--- config.mk ---
export PLATFORM = ihp-sg13g2
export DESIGN_NAME = rr_grant_arbiter_flat
export DESIGN_NICKNAME = d
export VERILOG_FILES = /design/src/rtl/rr_grant_arbiter_if.sv /design/src/rtl/rr_grant_arbiter.sv /design/src/flat_wrapper.sv
export SDC_FILE = /design/constraint.sdc
export NUM_CORES = 1
export LEC_CHECK = 0
export BUFFER_PORTS_ARGS = -buffer_cell sg13g2_buf_4
export CAP_MARGIN = 20
export CORE_AREA = 22 22 85 88
export CTS_CLUSTER_DIAMETER = 50
export DETAILED_ROUTE_END_ITERATION = 16
export DIE_AREA = 0 0 107 110
export PLACE_DENSITY = 0.63
export SYNTH_ARGS = -nofsm -noshare
export SYNTH_HDL_FRONTEND = slang
export SYNTH_SLANG_ARGS = --single-unit
--- constraint.sdc ---
create_clock -name CLK -period 1.26 [get_ports CLK]
set_input_delay 0.315 -clock CLK [delete_from_list [all_inputs] [get_ports CLK]]
set_output_delay 0.315 -clock CLK [all_outputs]
set_load 0.005 [all_outputs]
--- src/rtl/rr_grant_arbiter_if.sv ---
// rtl/rr_grant_arbiter_if.sv - request/grant signal bundle for rr_grant_arbiter
interface rr_grant_arbiter_if #(
  parameter int N   = 4,
  parameter int IDW = 2
);
  logic [N-1:0]   REQ;
  logic [N-1:0]   GNT;
  logic [IDW-1:0] GNT_ID;
  logic           BUSY;
  logic           TIMEOUT;

  // Requester side drives REQ and observes the grant
  modport master (output REQ, input GNT, GNT_ID, BUSY, TIMEOUT);
  // Arbiter side observes REQ and drives the grant
  modport slave  (input REQ, output GNT, GNT_ID, BUSY, TIMEOUT);
endinterface

--- src/rtl/rr_grant_arbiter.sv ---
// rtl/rr_grant_arbiter.sv - round-robin hold-until-release arbiter with max-hold timeout
module rr_grant_arbiter #(
  parameter int N        = 4,
  parameter int IDW      = 2,
  parameter int MAX_HOLD = 8
) (
  input  logic              CLK,
  input  logic              R,
  rr_grant_arbiter_if.slave bus
);

  localparam int             CW       = (MAX_HOLD < 2) ? 1 : $clog2(MAX_HOLD + 1);
  localparam logic [CW-1:0]  HOLD_LIM = CW'(MAX_HOLD);
  localparam logic [N-1:0]   ONE_HOT0 = N'(1);
  localparam logic [IDW-1:0] PTR_RST  = IDW'(N - 1);

  typedef enum logic [1:0] {
    S_IDLE,
    S_GRANT,
    S_RECOVER
  } state_t;

  state_t         state;
  logic [IDW-1:0] ptr;
  logic [CW-1:0]  cnt;
  logic [N-1:0]   gnt;
  logic [IDW-1:0] gnt_id;
  logic           busy;
  logic           timeout;

  logic           win_valid;
  logic [IDW-1:0] win_id;
  logic [IDW-1:0] idx;
  logic           owner_req;
  logic           take;
  logic           expire;
  logic           drop;

  assign owner_req = bus.REQ[gnt_id];

  // Pick the first requester above ptr, wrapping so ptr itself is checked last
  always_comb begin
    win_valid = 1'b0;
    win_id    = '0;
    idx       = '0;
    for (int i = 1; i <= N; i++) begin
      idx = IDW'((int'(ptr) + i) % N);
      if (!win_valid && bus.REQ[idx]) begin
        win_valid = 1'b1;
        win_id    = idx;
      end
    end
  end

  // Decide this edge's action: new grant, timeout revoke, drop to idle, or hold
  always_comb begin
    take   = 1'b0;
    expire = 1'b0;
    drop   = 1'b0;
    case (state)
      S_GRANT: begin
        if (owner_req) begin
          expire = (MAX_HOLD != 0) && (cnt == HOLD_LIM);
        end else if (win_valid) begin
          take = 1'b1;
        end else begin
          drop = 1'b1;
        end
      end
      default: begin
        if (win_valid) begin
          take = 1'b1;
        end else begin
          drop = 1'b1;
        end
      end
    endcase
  end

  // Arbiter state and registered outputs; reset clears everything immediately
  always_ff @(posedge CLK or negedge R) begin
    if (!R) begin
      state   <= S_IDLE;
      ptr     <= PTR_RST;
      cnt     <= '0;
      gnt     <= '0;
      gnt_id  <= '0;
      busy    <= 1'b0;
      timeout <= 1'b0;
    end else begin
      timeout <= expire;
      if (take) begin
        state  <= S_GRANT;
        gnt    <= ONE_HOT0 << win_id;
        gnt_id <= win_id;
        ptr    <= win_id;
        cnt    <= CW'(1);
        busy   <= 1'b1;
      end else if (expire) begin
        state <= S_RECOVER;
        gnt   <= '0;
        busy  <= 1'b0;
      end else if (drop) begin
        state <= S_IDLE;
        gnt   <= '0;
        busy  <= 1'b0;
      end else if ((MAX_HOLD != 0) && (cnt < HOLD_LIM)) begin
        cnt <= cnt + 1'b1;
      end
    end
  end

  assign bus.GNT     = gnt;
  assign bus.GNT_ID  = gnt_id;
  assign bus.BUSY    = busy;
  assign bus.TIMEOUT = timeout;

endmodule

--- src/flat_wrapper.sv ---
// flat-port wrapper written by rule: the top's interface ports become plain ports
module rr_grant_arbiter_flat 
#(
  parameter int N        = 4,
  parameter int IDW      = 2,
  parameter int MAX_HOLD = 8
)
  (CLK, R, bus_REQ, bus_GNT, bus_GNT_ID, bus_BUSY, bus_TIMEOUT);
  rr_grant_arbiter_if #(.N(N), .IDW(IDW)) bus_i ();
  input  logic CLK;
  input  logic R;
  input wire logic [$bits(bus_i.REQ)-1:0] bus_REQ;
  output wire logic [$bits(bus_i.GNT)-1:0] bus_GNT;
  output wire logic [$bits(bus_i.GNT_ID)-1:0] bus_GNT_ID;
  output wire logic [$bits(bus_i.BUSY)-1:0] bus_BUSY;
  output wire logic [$bits(bus_i.TIMEOUT)-1:0] bus_TIMEOUT;
  assign bus_i.REQ = bus_REQ;
  assign bus_GNT = bus_i.GNT;
  assign bus_GNT_ID = bus_i.GNT_ID;
  assign bus_BUSY = bus_i.BUSY;
  assign bus_TIMEOUT = bus_i.TIMEOUT;
  rr_grant_arbiter #(.N(N), .IDW(IDW), .MAX_HOLD(MAX_HOLD)) u_core (.CLK(CLK), .R(R), .bus(bus_i));
endmodule
--- ihp-sg13g2_excerpts/config.mk ---
# Some lines of ihp-sg13g2/config.mk
# A value set with ?= is a default, which the design's own settings replace.
export DONT_USE_CELLS += \
sg13g2_lgcp_1 \
sg13g2_sighold \
sg13g2_slgcp_1 \
sg13g2_dfrbp_2
export MIN_ROUTING_LAYER    ?= Metal2
export MAX_ROUTING_LAYER    ?= Metal5
--- ihp-sg13g2_excerpts/tech.lef ---
# Some lines of ihp-sg13g2/lef/sg13g2_tech.lef
LAYER Metal2
  TYPE ROUTING ;
  DIRECTION VERTICAL ;
  PITCH 0.48 ;
  WIDTH 0.20 ;
END Metal2
LAYER Metal3
  TYPE ROUTING ;
  DIRECTION HORIZONTAL ;
  PITCH 0.42 ;
  WIDTH 0.20 ;
END Metal3
LAYER Metal4
  TYPE ROUTING ;
  DIRECTION VERTICAL ;
  PITCH 0.48 ;
  WIDTH 0.20 ;
END Metal4
LAYER Metal5
  TYPE ROUTING ;
  DIRECTION HORIZONTAL ;
  PITCH 0.42 ;
  WIDTH 0.20 ;
END Metal5
# Some lines of ihp-sg13g2/lef/sg13g2_stdcell.lef
SITE CoreSite
  CLASS CORE ;
  SIZE 0.48 BY 3.78 ;
END CoreSite
--- ihp-sg13g2_excerpts/setRC.tcl ---
# Some lines of ihp-sg13g2/setRC.tcl
# Resistance in kohm and capacitance in pF, per um of wire. Final timing uses extracted values instead.
set_layer_rc -layer Metal2 -resistance 2.53519E-03 -capacitance 1.69121E-04
set_layer_rc -layer Metal3 -resistance 1.54329E-03 -capacitance 1.82832E-04
set_layer_rc -layer Metal4 -resistance 6.31424E-04 -capacitance 1.66454E-04
set_layer_rc -layer Metal5 -resistance 6.84051E-04 -capacitance 8.57431E-05
set_wire_rc -signal -resistance 2.07259E-03 -capacitance 1.73072E-04
set_wire_rc -clock -resistance 2.48603E-03 -capacitance 1.44812E-04
--- ihp-sg13g2_excerpts/cells.lib ---
/* An excerpt, not the whole library; the values are those that the flow read. Cells: for some kinds
   of gate, the type with the most instances after synthesis. It also covers part of the worst setup
   path after layout. Some of that path's arcs have their delay table, in full. Everything else is
   left out. */
/* ihp-sg13g2/lib/sg13g2_stdcell_typ_1p20V_25C.lib */
library (sg13g2_stdcell_typ_1p20V_25C) {
  delay_model : table_lookup;
  capacitive_load_unit (1,pf);
  leakage_power_unit : "1pW";
  time_unit : "1ns";
  voltage_unit : "1V";
  input_threshold_pct_fall : 50;
  input_threshold_pct_rise : 50;
  nom_temperature : 25;
  nom_voltage : 1.2;
  output_threshold_pct_fall : 50;
  output_threshold_pct_rise : 50;
  slew_lower_threshold_pct_fall : 20;
  slew_lower_threshold_pct_rise : 20;
  slew_upper_threshold_pct_fall : 80;
  slew_upper_threshold_pct_rise : 80;
  operating_conditions (sg13g2_stdcell_typ_1p20V_25C) {
    process : 1;
    temperature : 25;
    voltage : 1.2;
  }
  lu_table_template (TIMING_DELAY_7x7ds1) {
    variable_1 : input_net_transition;
    variable_2 : total_output_net_capacitance;
  }
  cell (sg13g2_a21oi_1) {
    area : 9.072;
    cell_leakage_power : 114.477;
    pin (Y) {
      direction : "output";
      function : "!((A1*A2)+B1)";
    }
    pin (A1) {
      direction : "input";
      capacitance : 0.00301392;
      rise_capacitance : 0.00298592;
      fall_capacitance : 0.00304192;
    }
    pin (A2) {
      direction : "input";
      capacitance : 0.00304949;
      rise_capacitance : 0.00309582;
      fall_capacitance : 0.00300316;
    }
    pin (B1) {
      direction : "input";
      capacitance : 0.00287829;
      rise_capacitance : 0.0029488;
      fall_capacitance : 0.00280779;
    }
  }
  cell (sg13g2_dfrbpq_1) {
    area : 48.9888;
    cell_leakage_power : 510.516;
    pin (Q) {
      direction : "output";
      function : "IQ";
    }
    pin (CLK) {
      direction : "input";
      capacitance : 0.00276968;
      rise_capacitance : 0.00296935;
      fall_capacitance : 0.00253673;
    }
    pin (D) {
      direction : "input";
      capacitance : 0.00141962;
      rise_capacitance : 0.00140953;
      fall_capacitance : 0.00142972;
    }
    pin (RESET_B) {
      direction : "input";
      capacitance : 0.00508666;
      rise_capacitance : 0.00509659;
      fall_capacitance : 0.00507838;
    }
    ff (IQ,IQN) {
      clear : "RESET_B'";
      clocked_on : "CLK";
      next_state : "D";
    }
  }
  cell (sg13g2_nand2_1) {
    area : 7.2576;
    cell_leakage_power : 81.2456;
    pin (Y) {
      direction : "output";
      function : "!(A*B)";
    }
    pin (A) {
      direction : "input";
      capacitance : 0.00288593;
      rise_capacitance : 0.00292764;
      fall_capacitance : 0.00284422;
    }
    pin (B) {
      direction : "input";
      capacitance : 0.00297812;
      rise_capacitance : 0.00309603;
      fall_capacitance : 0.0028602;
    }
  }
  cell (sg13g2_nand3_1) {
    area : 9.072;
    pin (Y) {
      direction : "output";
      function : "!(A*B*C)";
      timing () {
        related_pin : "A";
        timing_sense : negative_unate;
        timing_type : combinational;
        cell_fall (TIMING_DELAY_7x7ds1) {
          index_1 ("0.0186, 0.0966, 0.174, 0.3294, 0.6408, 1.263, 2.5074");
          index_2 ("0.001, 0.0234, 0.039, 0.0648, 0.108, 0.18, 0.3");
          values ( \
            "0.0439296, 0.180243, 0.273306, 0.426913, 0.684112, 1.11264, 1.82685", \
            "0.0694206, 0.217081, 0.310674, 0.464647, 0.722055, 1.15111, 1.86538", \
            "0.0856332, 0.252329, 0.347774, 0.502035, 0.759518, 1.18809, 1.90242", \
            "0.108146, 0.311207, 0.416124, 0.575859, 0.834069, 1.2623, 1.97746", \
            "0.140848, 0.401689, 0.527262, 0.708536, 0.98259, 1.41476, 2.12781", \
            "0.187646, 0.531913, 0.692326, 0.915855, 1.23504, 1.70455, 2.43509", \
            "0.254861, 0.712685, 0.926169, 1.21319, 1.61689, 2.17871, 2.99382" \
          );
        }
      }
    }
    pin (A) {
      direction : "input";
      capacitance : 0.00287977;
      rise_capacitance : 0.00291574;
      fall_capacitance : 0.0028438;
    }
    pin (B) {
      direction : "input";
      capacitance : 0.00300949;
      rise_capacitance : 0.00311491;
      fall_capacitance : 0.00290407;
    }
    pin (C) {
      direction : "input";
      capacitance : 0.00297917;
      rise_capacitance : 0.00310025;
      fall_capacitance : 0.00285809;
    }
  }
  cell (sg13g2_o21ai_1) {
    area : 9.072;
    cell_leakage_power : 126.64;
    pin (Y) {
      direction : "output";
      function : "!((A1+A2)*B1)";
    }
    pin (A1) {
      direction : "input";
      capacitance : 0.00337155;
      rise_capacitance : 0.00346418;
      fall_capacitance : 0.00327892;
    }
    pin (A2) {
      direction : "input";
      capacitance : 0.0033406;
      rise_capacitance : 0.00352754;
      fall_capacitance : 0.00315366;
    }
    pin (B1) {
      direction : "input";
      capacitance : 0.00320963;
      rise_capacitance : 0.00329962;
      fall_capacitance : 0.00311964;
    }
  }
  cell (sg13g2_or2_1) {
    area : 9.072;
    pin (X) {
      direction : "output";
      function : "(A+B)";
      timing () {
        related_pin : "A";
        timing_sense : positive_unate;
        timing_type : combinational;
        cell_fall (TIMING_DELAY_7x7ds1) {
          index_1 ("0.0186, 0.0966, 0.174, 0.3294, 0.6408, 1.263, 2.5074");
          index_2 ("0.001, 0.0234, 0.039, 0.0648, 0.108, 0.18, 0.3");
          values ( \
            "0.0927283, 0.157376, 0.193404, 0.251186, 0.347438, 0.507274, 0.773598", \
            "0.122088, 0.187558, 0.223618, 0.281505, 0.377676, 0.537585, 0.803749", \
            "0.142595, 0.209748, 0.246085, 0.304107, 0.400403, 0.56034, 0.826462", \
            "0.172335, 0.242905, 0.279786, 0.338107, 0.434607, 0.594686, 0.861024", \
            "0.213307, 0.291009, 0.328787, 0.387454, 0.484162, 0.64445, 0.910705", \
            "0.26711, 0.357022, 0.396859, 0.456482, 0.553222, 0.713341, 0.979829", \
            "0.336375, 0.446058, 0.490839, 0.553883, 0.653295, 0.813734, 1.08136" \
          );
        }
      }
    }
    pin (A) {
      direction : "input";
      capacitance : 0.00246875;
      rise_capacitance : 0.0024593;
      fall_capacitance : 0.00247819;
    }
    pin (B) {
      direction : "input";
      capacitance : 0.00229712;
      rise_capacitance : 0.00234896;
      fall_capacitance : 0.00224527;
    }
  }
}
## After elaboration in Yosys (flattened, before gate mapping)

Cells that the tools add are included.

- $add $sub $neg: 5
- Magnitude comparators: 6
- Eq/ne operators: 4
- Shift-type cells: 1
- Multiplexer cells: 39
- Reduce and logical (&&, ||, !) cells: 9

Operators by type and width:

| cell | number |
|---|---|
| two-way mux 4 bit | 7 |
| two-way mux 1 bit | 20 |
| < comparator 2 x 3 -> 1 bit (second input constant) | 5 |
| two-way mux 2 bit | 7 |
| binary-select mux 1 bit (select 2 bit) | 5 |
| adder 2 x 1 -> 2 bit (second input constant) | 2 |
| adder 2 bit (second input constant) | 2 |
| adder 4 x 1 -> 4 bit (second input constant) | 1 |
| equality test 4 bit (second input constant) | 1 |
| < comparator 4 bit (second input constant) | 1 |
| != test 2 x 1 -> 1 bit (second input constant) | 2 |
| << shifter 1 x 2 -> 4 bit (first input constant) | 1 |
| logical AND 1 bit | 3 |
| logical NOT 1 bit | 3 |
| AND reduction 3 bit | 1 |
| nonzero test 3 bit | 1 |
| equality test 2 x 1 -> 1 bit (second input constant) | 1 |
| nonzero test 2 bit | 1 |

- Bits in registers: 16
- Input port bits: 6
- Output and inout port bits: 8
- Word-level logic and storage cells: 71

## Depth between registers and ports, before layout

- Depth after elaboration: 19
- Gate-level depth with buffers: 6
- Depth with buffers taken out: 5

## Worst setup path after synthesis

OpenSTA, ideal clock, no wires.

- Path type: input to register
- Start: input port bus_REQ[0]
- End: register u_core.gnt_id[0] (netlist: u_core.bus.GNT_ID[0])
- Setup time: 0.123 ns
- Data arrival time: 0.906 ns
- Required time: 1.137 ns
- Setup slack: 0.231 ns
- Stages on the path: 5
- Path buffers: 1
- Cells stage by stage: mux2_1 -> nand3b_1 -> nand3_1 -> buf_4 -> mux2_2

- Longest elaborated chain between the ends: 15
- Elaborated cells on any way between the ends: 27
- Classes of those cells: mux: 21; reduce/logical: 6

RTL lines:

| item | line | RTL |
|---|---|---|
| from (decl) | flat_wrapper.sv:12 | `input wire logic [$bits(bus_i.REQ)-1:0] bus_REQ;` |
| binary-select mux 1 bit (select 2 bit) | rr_grant_arbiter.sv:48 | `if (!win_valid && bus.REQ[idx]) begin` |
| two-way mux 1 bit (not written as such) | rr_grant_arbiter.sv:48 |  |
| two-way mux 1 bit | rr_grant_arbiter.sv:48 |  |
| logical NOT 1 bit | rr_grant_arbiter.sv:48 |  |
| logical AND 1 bit | rr_grant_arbiter.sv:48 |  |
| two-way mux 1 bit | rr_grant_arbiter.sv:48 |  |
| logical NOT 1 bit | rr_grant_arbiter.sv:48 |  |
| logical AND 1 bit | rr_grant_arbiter.sv:48 |  |
| two-way mux 1 bit | rr_grant_arbiter.sv:48 |  |
| logical NOT 1 bit | rr_grant_arbiter.sv:48 |  |
| logical AND 1 bit | rr_grant_arbiter.sv:48 |  |
| two-way mux 1 bit | rr_grant_arbiter.sv:48 |  |
| two-way mux 1 bit | rr_grant_arbiter.sv:64, rr_grant_arbiter.sv:71 |  |
| two-way mux 1 bit | rr_grant_arbiter.sv:62 | `if (owner_req) begin` |
| two-way mux 1 bit | rr_grant_arbiter.sv:60 | `case (state)` |
| to (signal assigned) | rr_grant_arbiter.sv:95 | `gnt_id <= win_id;` |
| to (decl) | rr_grant_arbiter.sv:27 | `logic [IDW-1:0] gnt_id;` |

Parallel ways exist; a longest one is shown, timed or not. The select of a mux whose other input is x is not followed.
A chain may end at the register's enable or synchronous reset.

## Worst setup path in the final report

- Start: register u_core.gnt_id[1] (netlist: u_core.bus.GNT_ID[1])
- End: register u_core.gnt[2] (netlist: u_core.bus.GNT[2])

- Longest elaborated chain between the ends: 6
- Elaborated cells on any way between the ends: 11
- Classes of those cells: mux: 10; reduce/logical: 1

RTL lines:

| item | line | RTL |
|---|---|---|
| binary-select mux 1 bit (select 2 bit) (*) | rr_grant_arbiter.sv:39 | `assign owner_req = bus.REQ[gnt_id];` |
| two-way mux 1 bit (not written as such) (*) | rr_grant_arbiter.sv:39 |  |
| two-way mux 1 bit | rr_grant_arbiter.sv:62 |  |
| two-way mux 1 bit | rr_grant_arbiter.sv:60 |  |
| two-way mux 4 bit | rr_grant_arbiter.sv:99 | `end else if (expire) begin` |
| two-way mux 4 bit | rr_grant_arbiter.sv:92 | `if (take) begin` |
| to (signal assigned) | rr_grant_arbiter.sv:94 | `gnt <= ONE_HOT0 << win_id;` |
| to (decl) | rr_grant_arbiter.sv:26 | `logic [N-1:0] gnt;` |

Every way passes the cells marked *; elsewhere a longest branch is shown, timed or not. The select of a mux whose other input is x is not followed.

## Cells and area after synthesis, for the excerpt's cell types

Cells by type:

| cell type | number | total area (µm²) |
|---|---|---|
| dfrbpq_1 | 15 | 734.8 |
| o21ai_1 | 10 | 90.7 |
| nand2_1 | 8 | 58.1 |
| a21oi_1 | 6 | 54.4 |
| nand3_1 | 3 | 27.2 |
| or2_1 | 2 | 18.1 |
| other types (15) | 35 | 384.6 |
| total | 79 | 1,368.0 |

## Slew, load and delay along the final worst setup path

Loads are pin plus wire capacitance. Wire resistance can move a delay away from a plain table lookup.

- Path type: register to register
- Launch clock arrival: 0.1758 ns

Arcs:

| cell type | pins | transitions | wire delay to the input (ns) | input transition (ns) | fanout | load (pF) | cell delay (ns) | output arrival (ns) |
|---|---|---|---|---|---|---|---|---|
| dfrbpq_1 | CLK -> Q | rise -> rise | 0.0000 | 0.0423 | 4 | 0.0236 | 0.2336 | 0.4094 |
| mux2_1 | S -> X | rise -> fall | 0.0003 | 0.1020 | 1 | 0.0043 | 0.1832 | 0.5930 |
| nand3_1 | B -> Y | fall -> rise | 0.0000 | 0.0384 | 4 | 0.0153 | 0.0796 | 0.6726 |
| nand3_1 | A -> Y | rise -> fall | 0.0001 | 0.0834 | 6 | 0.0249 | 0.2198 | 0.8926 |
| or2_1 | A -> X | fall -> fall | 0.0002 | 0.2220 | 2 | 0.0080 | 0.1729 | 1.0657 |
| o21ai_1 | A1 -> Y | fall -> rise | 0.0000 | 0.0444 | 1 | 0.0032 | 0.0917 | 1.1575 |

- Data arrival time: 1.1575 ns
- Required time: 1.3059 ns
- Setup slack: 0.1484 ns

==> qor.csv <==
metric,value,unit
endpoint_kind,flip-flop,
firstDrtPassIters,4,
syn-num-nets,85,
setup_ws,0.148,ns
status,"complete, no violations",
nWellTaps,0,
synth_seq_cells,15,
power_density,1030,mW/mm2
hold_path_class,reg2reg,
final_hold_viol_count,0,
drive_gt1_share,19.4,%
syn_area,0.00137,mm2
synth_area_leaders,"dfrbpq_1, o21ai_1, mux2_1",
crit_fanout,6,
cap_violations,0,
regArea,735,um2
peakVddDrop,0.00700,V
ff2ff_setup_slack,0.15,ns
synth-seq-area-share,53.7,%
drc,0,
core_area,0.00404,mm2
yosysWarnings,1,
overflow,0,
fin_crit,1.11,ns
drtAntennaViolNets,0,
final_nets,110,
numCtsBuffers,5,
synth_top_area_share,53.7,%
grt_max_degree,9,
fillers,264,
antenna_found_initial,0,
fmax,900,MHz
dp_slack,0.0544,ns
yosys.area.top_type,dfrbpq_1,
tightest_slew,0.239,ns
drt-initial-drc-count,16,
grt_pass1_wl,3.59,mm
slew_violations,0,
vias,609,
routedWlPerCell,22.4,um
pin_count,14,
avgSynthCellArea,17.3,um2
finalWirelength,2.31,mm
worstSetupPathType,reg2reg,
via_per_inst,5.91,
fin_tns_setup,0,ns
port_buffers,13,
cts_htree_levels,2,
diodes,0,
gp_congestion,0.457,
netlist_instances,79,
cts_root_buf,buf_2,
drv_fanout,0,
post-dp-hpwl,1.86,mm
p_leak,0.157,uW
cts_setup_buffers,0,
period_share,88.2,%
worstPathRequired,1.31,ns
start_util,33.9,%
die_h,110,um
cts_hold_buf,0,
fp.dieW,107,um
clock_skew,0.00394,ns
critPathLaunchType,flip-flop,
grt_pass1_vias,577,
crit_arrival,1.16,ns
rows,17,
rsz0062_at_grt,false,
slew_headroom,90.5,%
synth_cell_types,21,
cts.sinks,15,
clock_latency,0.18,ns
hold_slack,0.290,ns
fp.dieArea,0.0118,mm2
cts_max_path_buffers,2,
cts_tree,done,
globalRouteTotalUtil,2.97,%
setup_viol_count_final,0,
clk_pin_slew_worst_paths,0.04,ns
post_cts_resized,0,
multi_input_area,597,um2
area_growth,19.6,%
## placed cells by master, fill, tap and decap left out, drive strengths merged
cell type	n
a21o	1
a21oi	6
a22oi	2
and2	3
buf	24
dfrbpq	15
inv	5
mux2	5
nand2	8
nand2b	4
nand3	3
nand3b	2
nand4	2
nor2	4
nor2b	4
nor4	2
o21ai	10
or2	2
or3	1
## flip-flops by register name (all words and copies together) (netlist names)
name	count
u_core.bus.GNT_ID	2
u_core.bus.TIMEOUT	1
u_core.bus.GNT	4
u_core.ptr	2
u_core.cnt	4
u_core.state	2
## per-stage QoR
stage / utilization, % / total power [uW] / cell area [um2] / cells
after global routing: 40.5 / 1790 / 1640 / 103
after CTS: 40.5 / 1700 / 1640 / 103
after global placement: 39.2 / 1510 / 1590 / 97
final: 40.5 / 1680 / 1640 / 103
after detailed placement: 39.2 / 1520 / 1590 / 97
after floorplan: - / 1310 / 1370 / 79
## cells by family (layout without fill, tap and decap cells)
kind of cell           after synthesis  after routing  share of synthesized area (%)
flip-flops                          15             15                           53.7
multiplexers                         5              5                           6.76
AO/OA/AOI/OAI                       19             19                           13.1
AND/OR/NAND/NOR                     35             35                           23.7
buffers and inverters                5             29                           2.65
## layout make-up
type / instances / area share [%]
Sequential cell: 15 / 44.9
Multi-Input combinational cell: 59 / 36.5
Timing Repair Buffer: 19 / 14.2
Clock buffer: 5 / 2.77
Inverter: 4 / 1.33
Clock inverter: 1 / 0.333
## worst max-delay path, cell delays in order (launching register included)
cell and delay [ns]:
dfrbpq_1 0.23, mux2_1 0.18, nand3_1 0.08, nand3_1 0.22
or2_1 0.17, o21ai_1 0.09
## synth_stat cells
cell / number
dfrbpq_1: 15
o21ai_1: 10
nand2_1: 8
a21oi_1: 6
inv_1: 4
mux2_1: 4
nand2b_1: 4
nor2_1: 4
nor2b_1: 4
and2_1: 3
nand3_1: 3
a22oi_1: 2
nand3b_1: 2
nand4_1: 2
or2_1: 2
a21o_1: 1
buf_4: 1
mux2_2: 1
nor4_1: 1
nor4_2: 1
or3_1: 1
## path summary, 6_finish.rpt
kind / startpoint / endpoint / cells after the start
max: u_core.bus.GNT_ID[1] / u_core.bus.GNT[2] / 5
min: u_core.bus.GNT[0] / u_core.bus.GNT[0] / 2
max reg2reg: u_core.bus.GNT_ID[1] / u_core.bus.GNT[2] / 5
min reg2reg: u_core.bus.GNT[0] / u_core.bus.GNT[0] / 2
max in group asynchronous: R / u_core.bus.GNT[2] / 2
min in group asynchronous: R / u_core.cnt[0] / 1
## where the power goes
group / total [uW] / internal (uW) / switching [uW]
Combinational: 542 / 298 / 243
Sequential: 962 / 871 / 91.3
Clock: 180 / 80.5 / 99.6
## layer usage
metal | share of wire (%) | wire length (um) | global-route usage (%) | vias to the layer above
Metal1 | - | - | - | 337
Metal2 | 60 | 1380 | 8.01 | 266
Metal3 | 39 | 908 | 4.30 | 6
Metal4 | 1.1 | 26 | 0 | 0
Metal5 | 0 | 0 | 0 | -
Power figures use the tool's default switching activity.
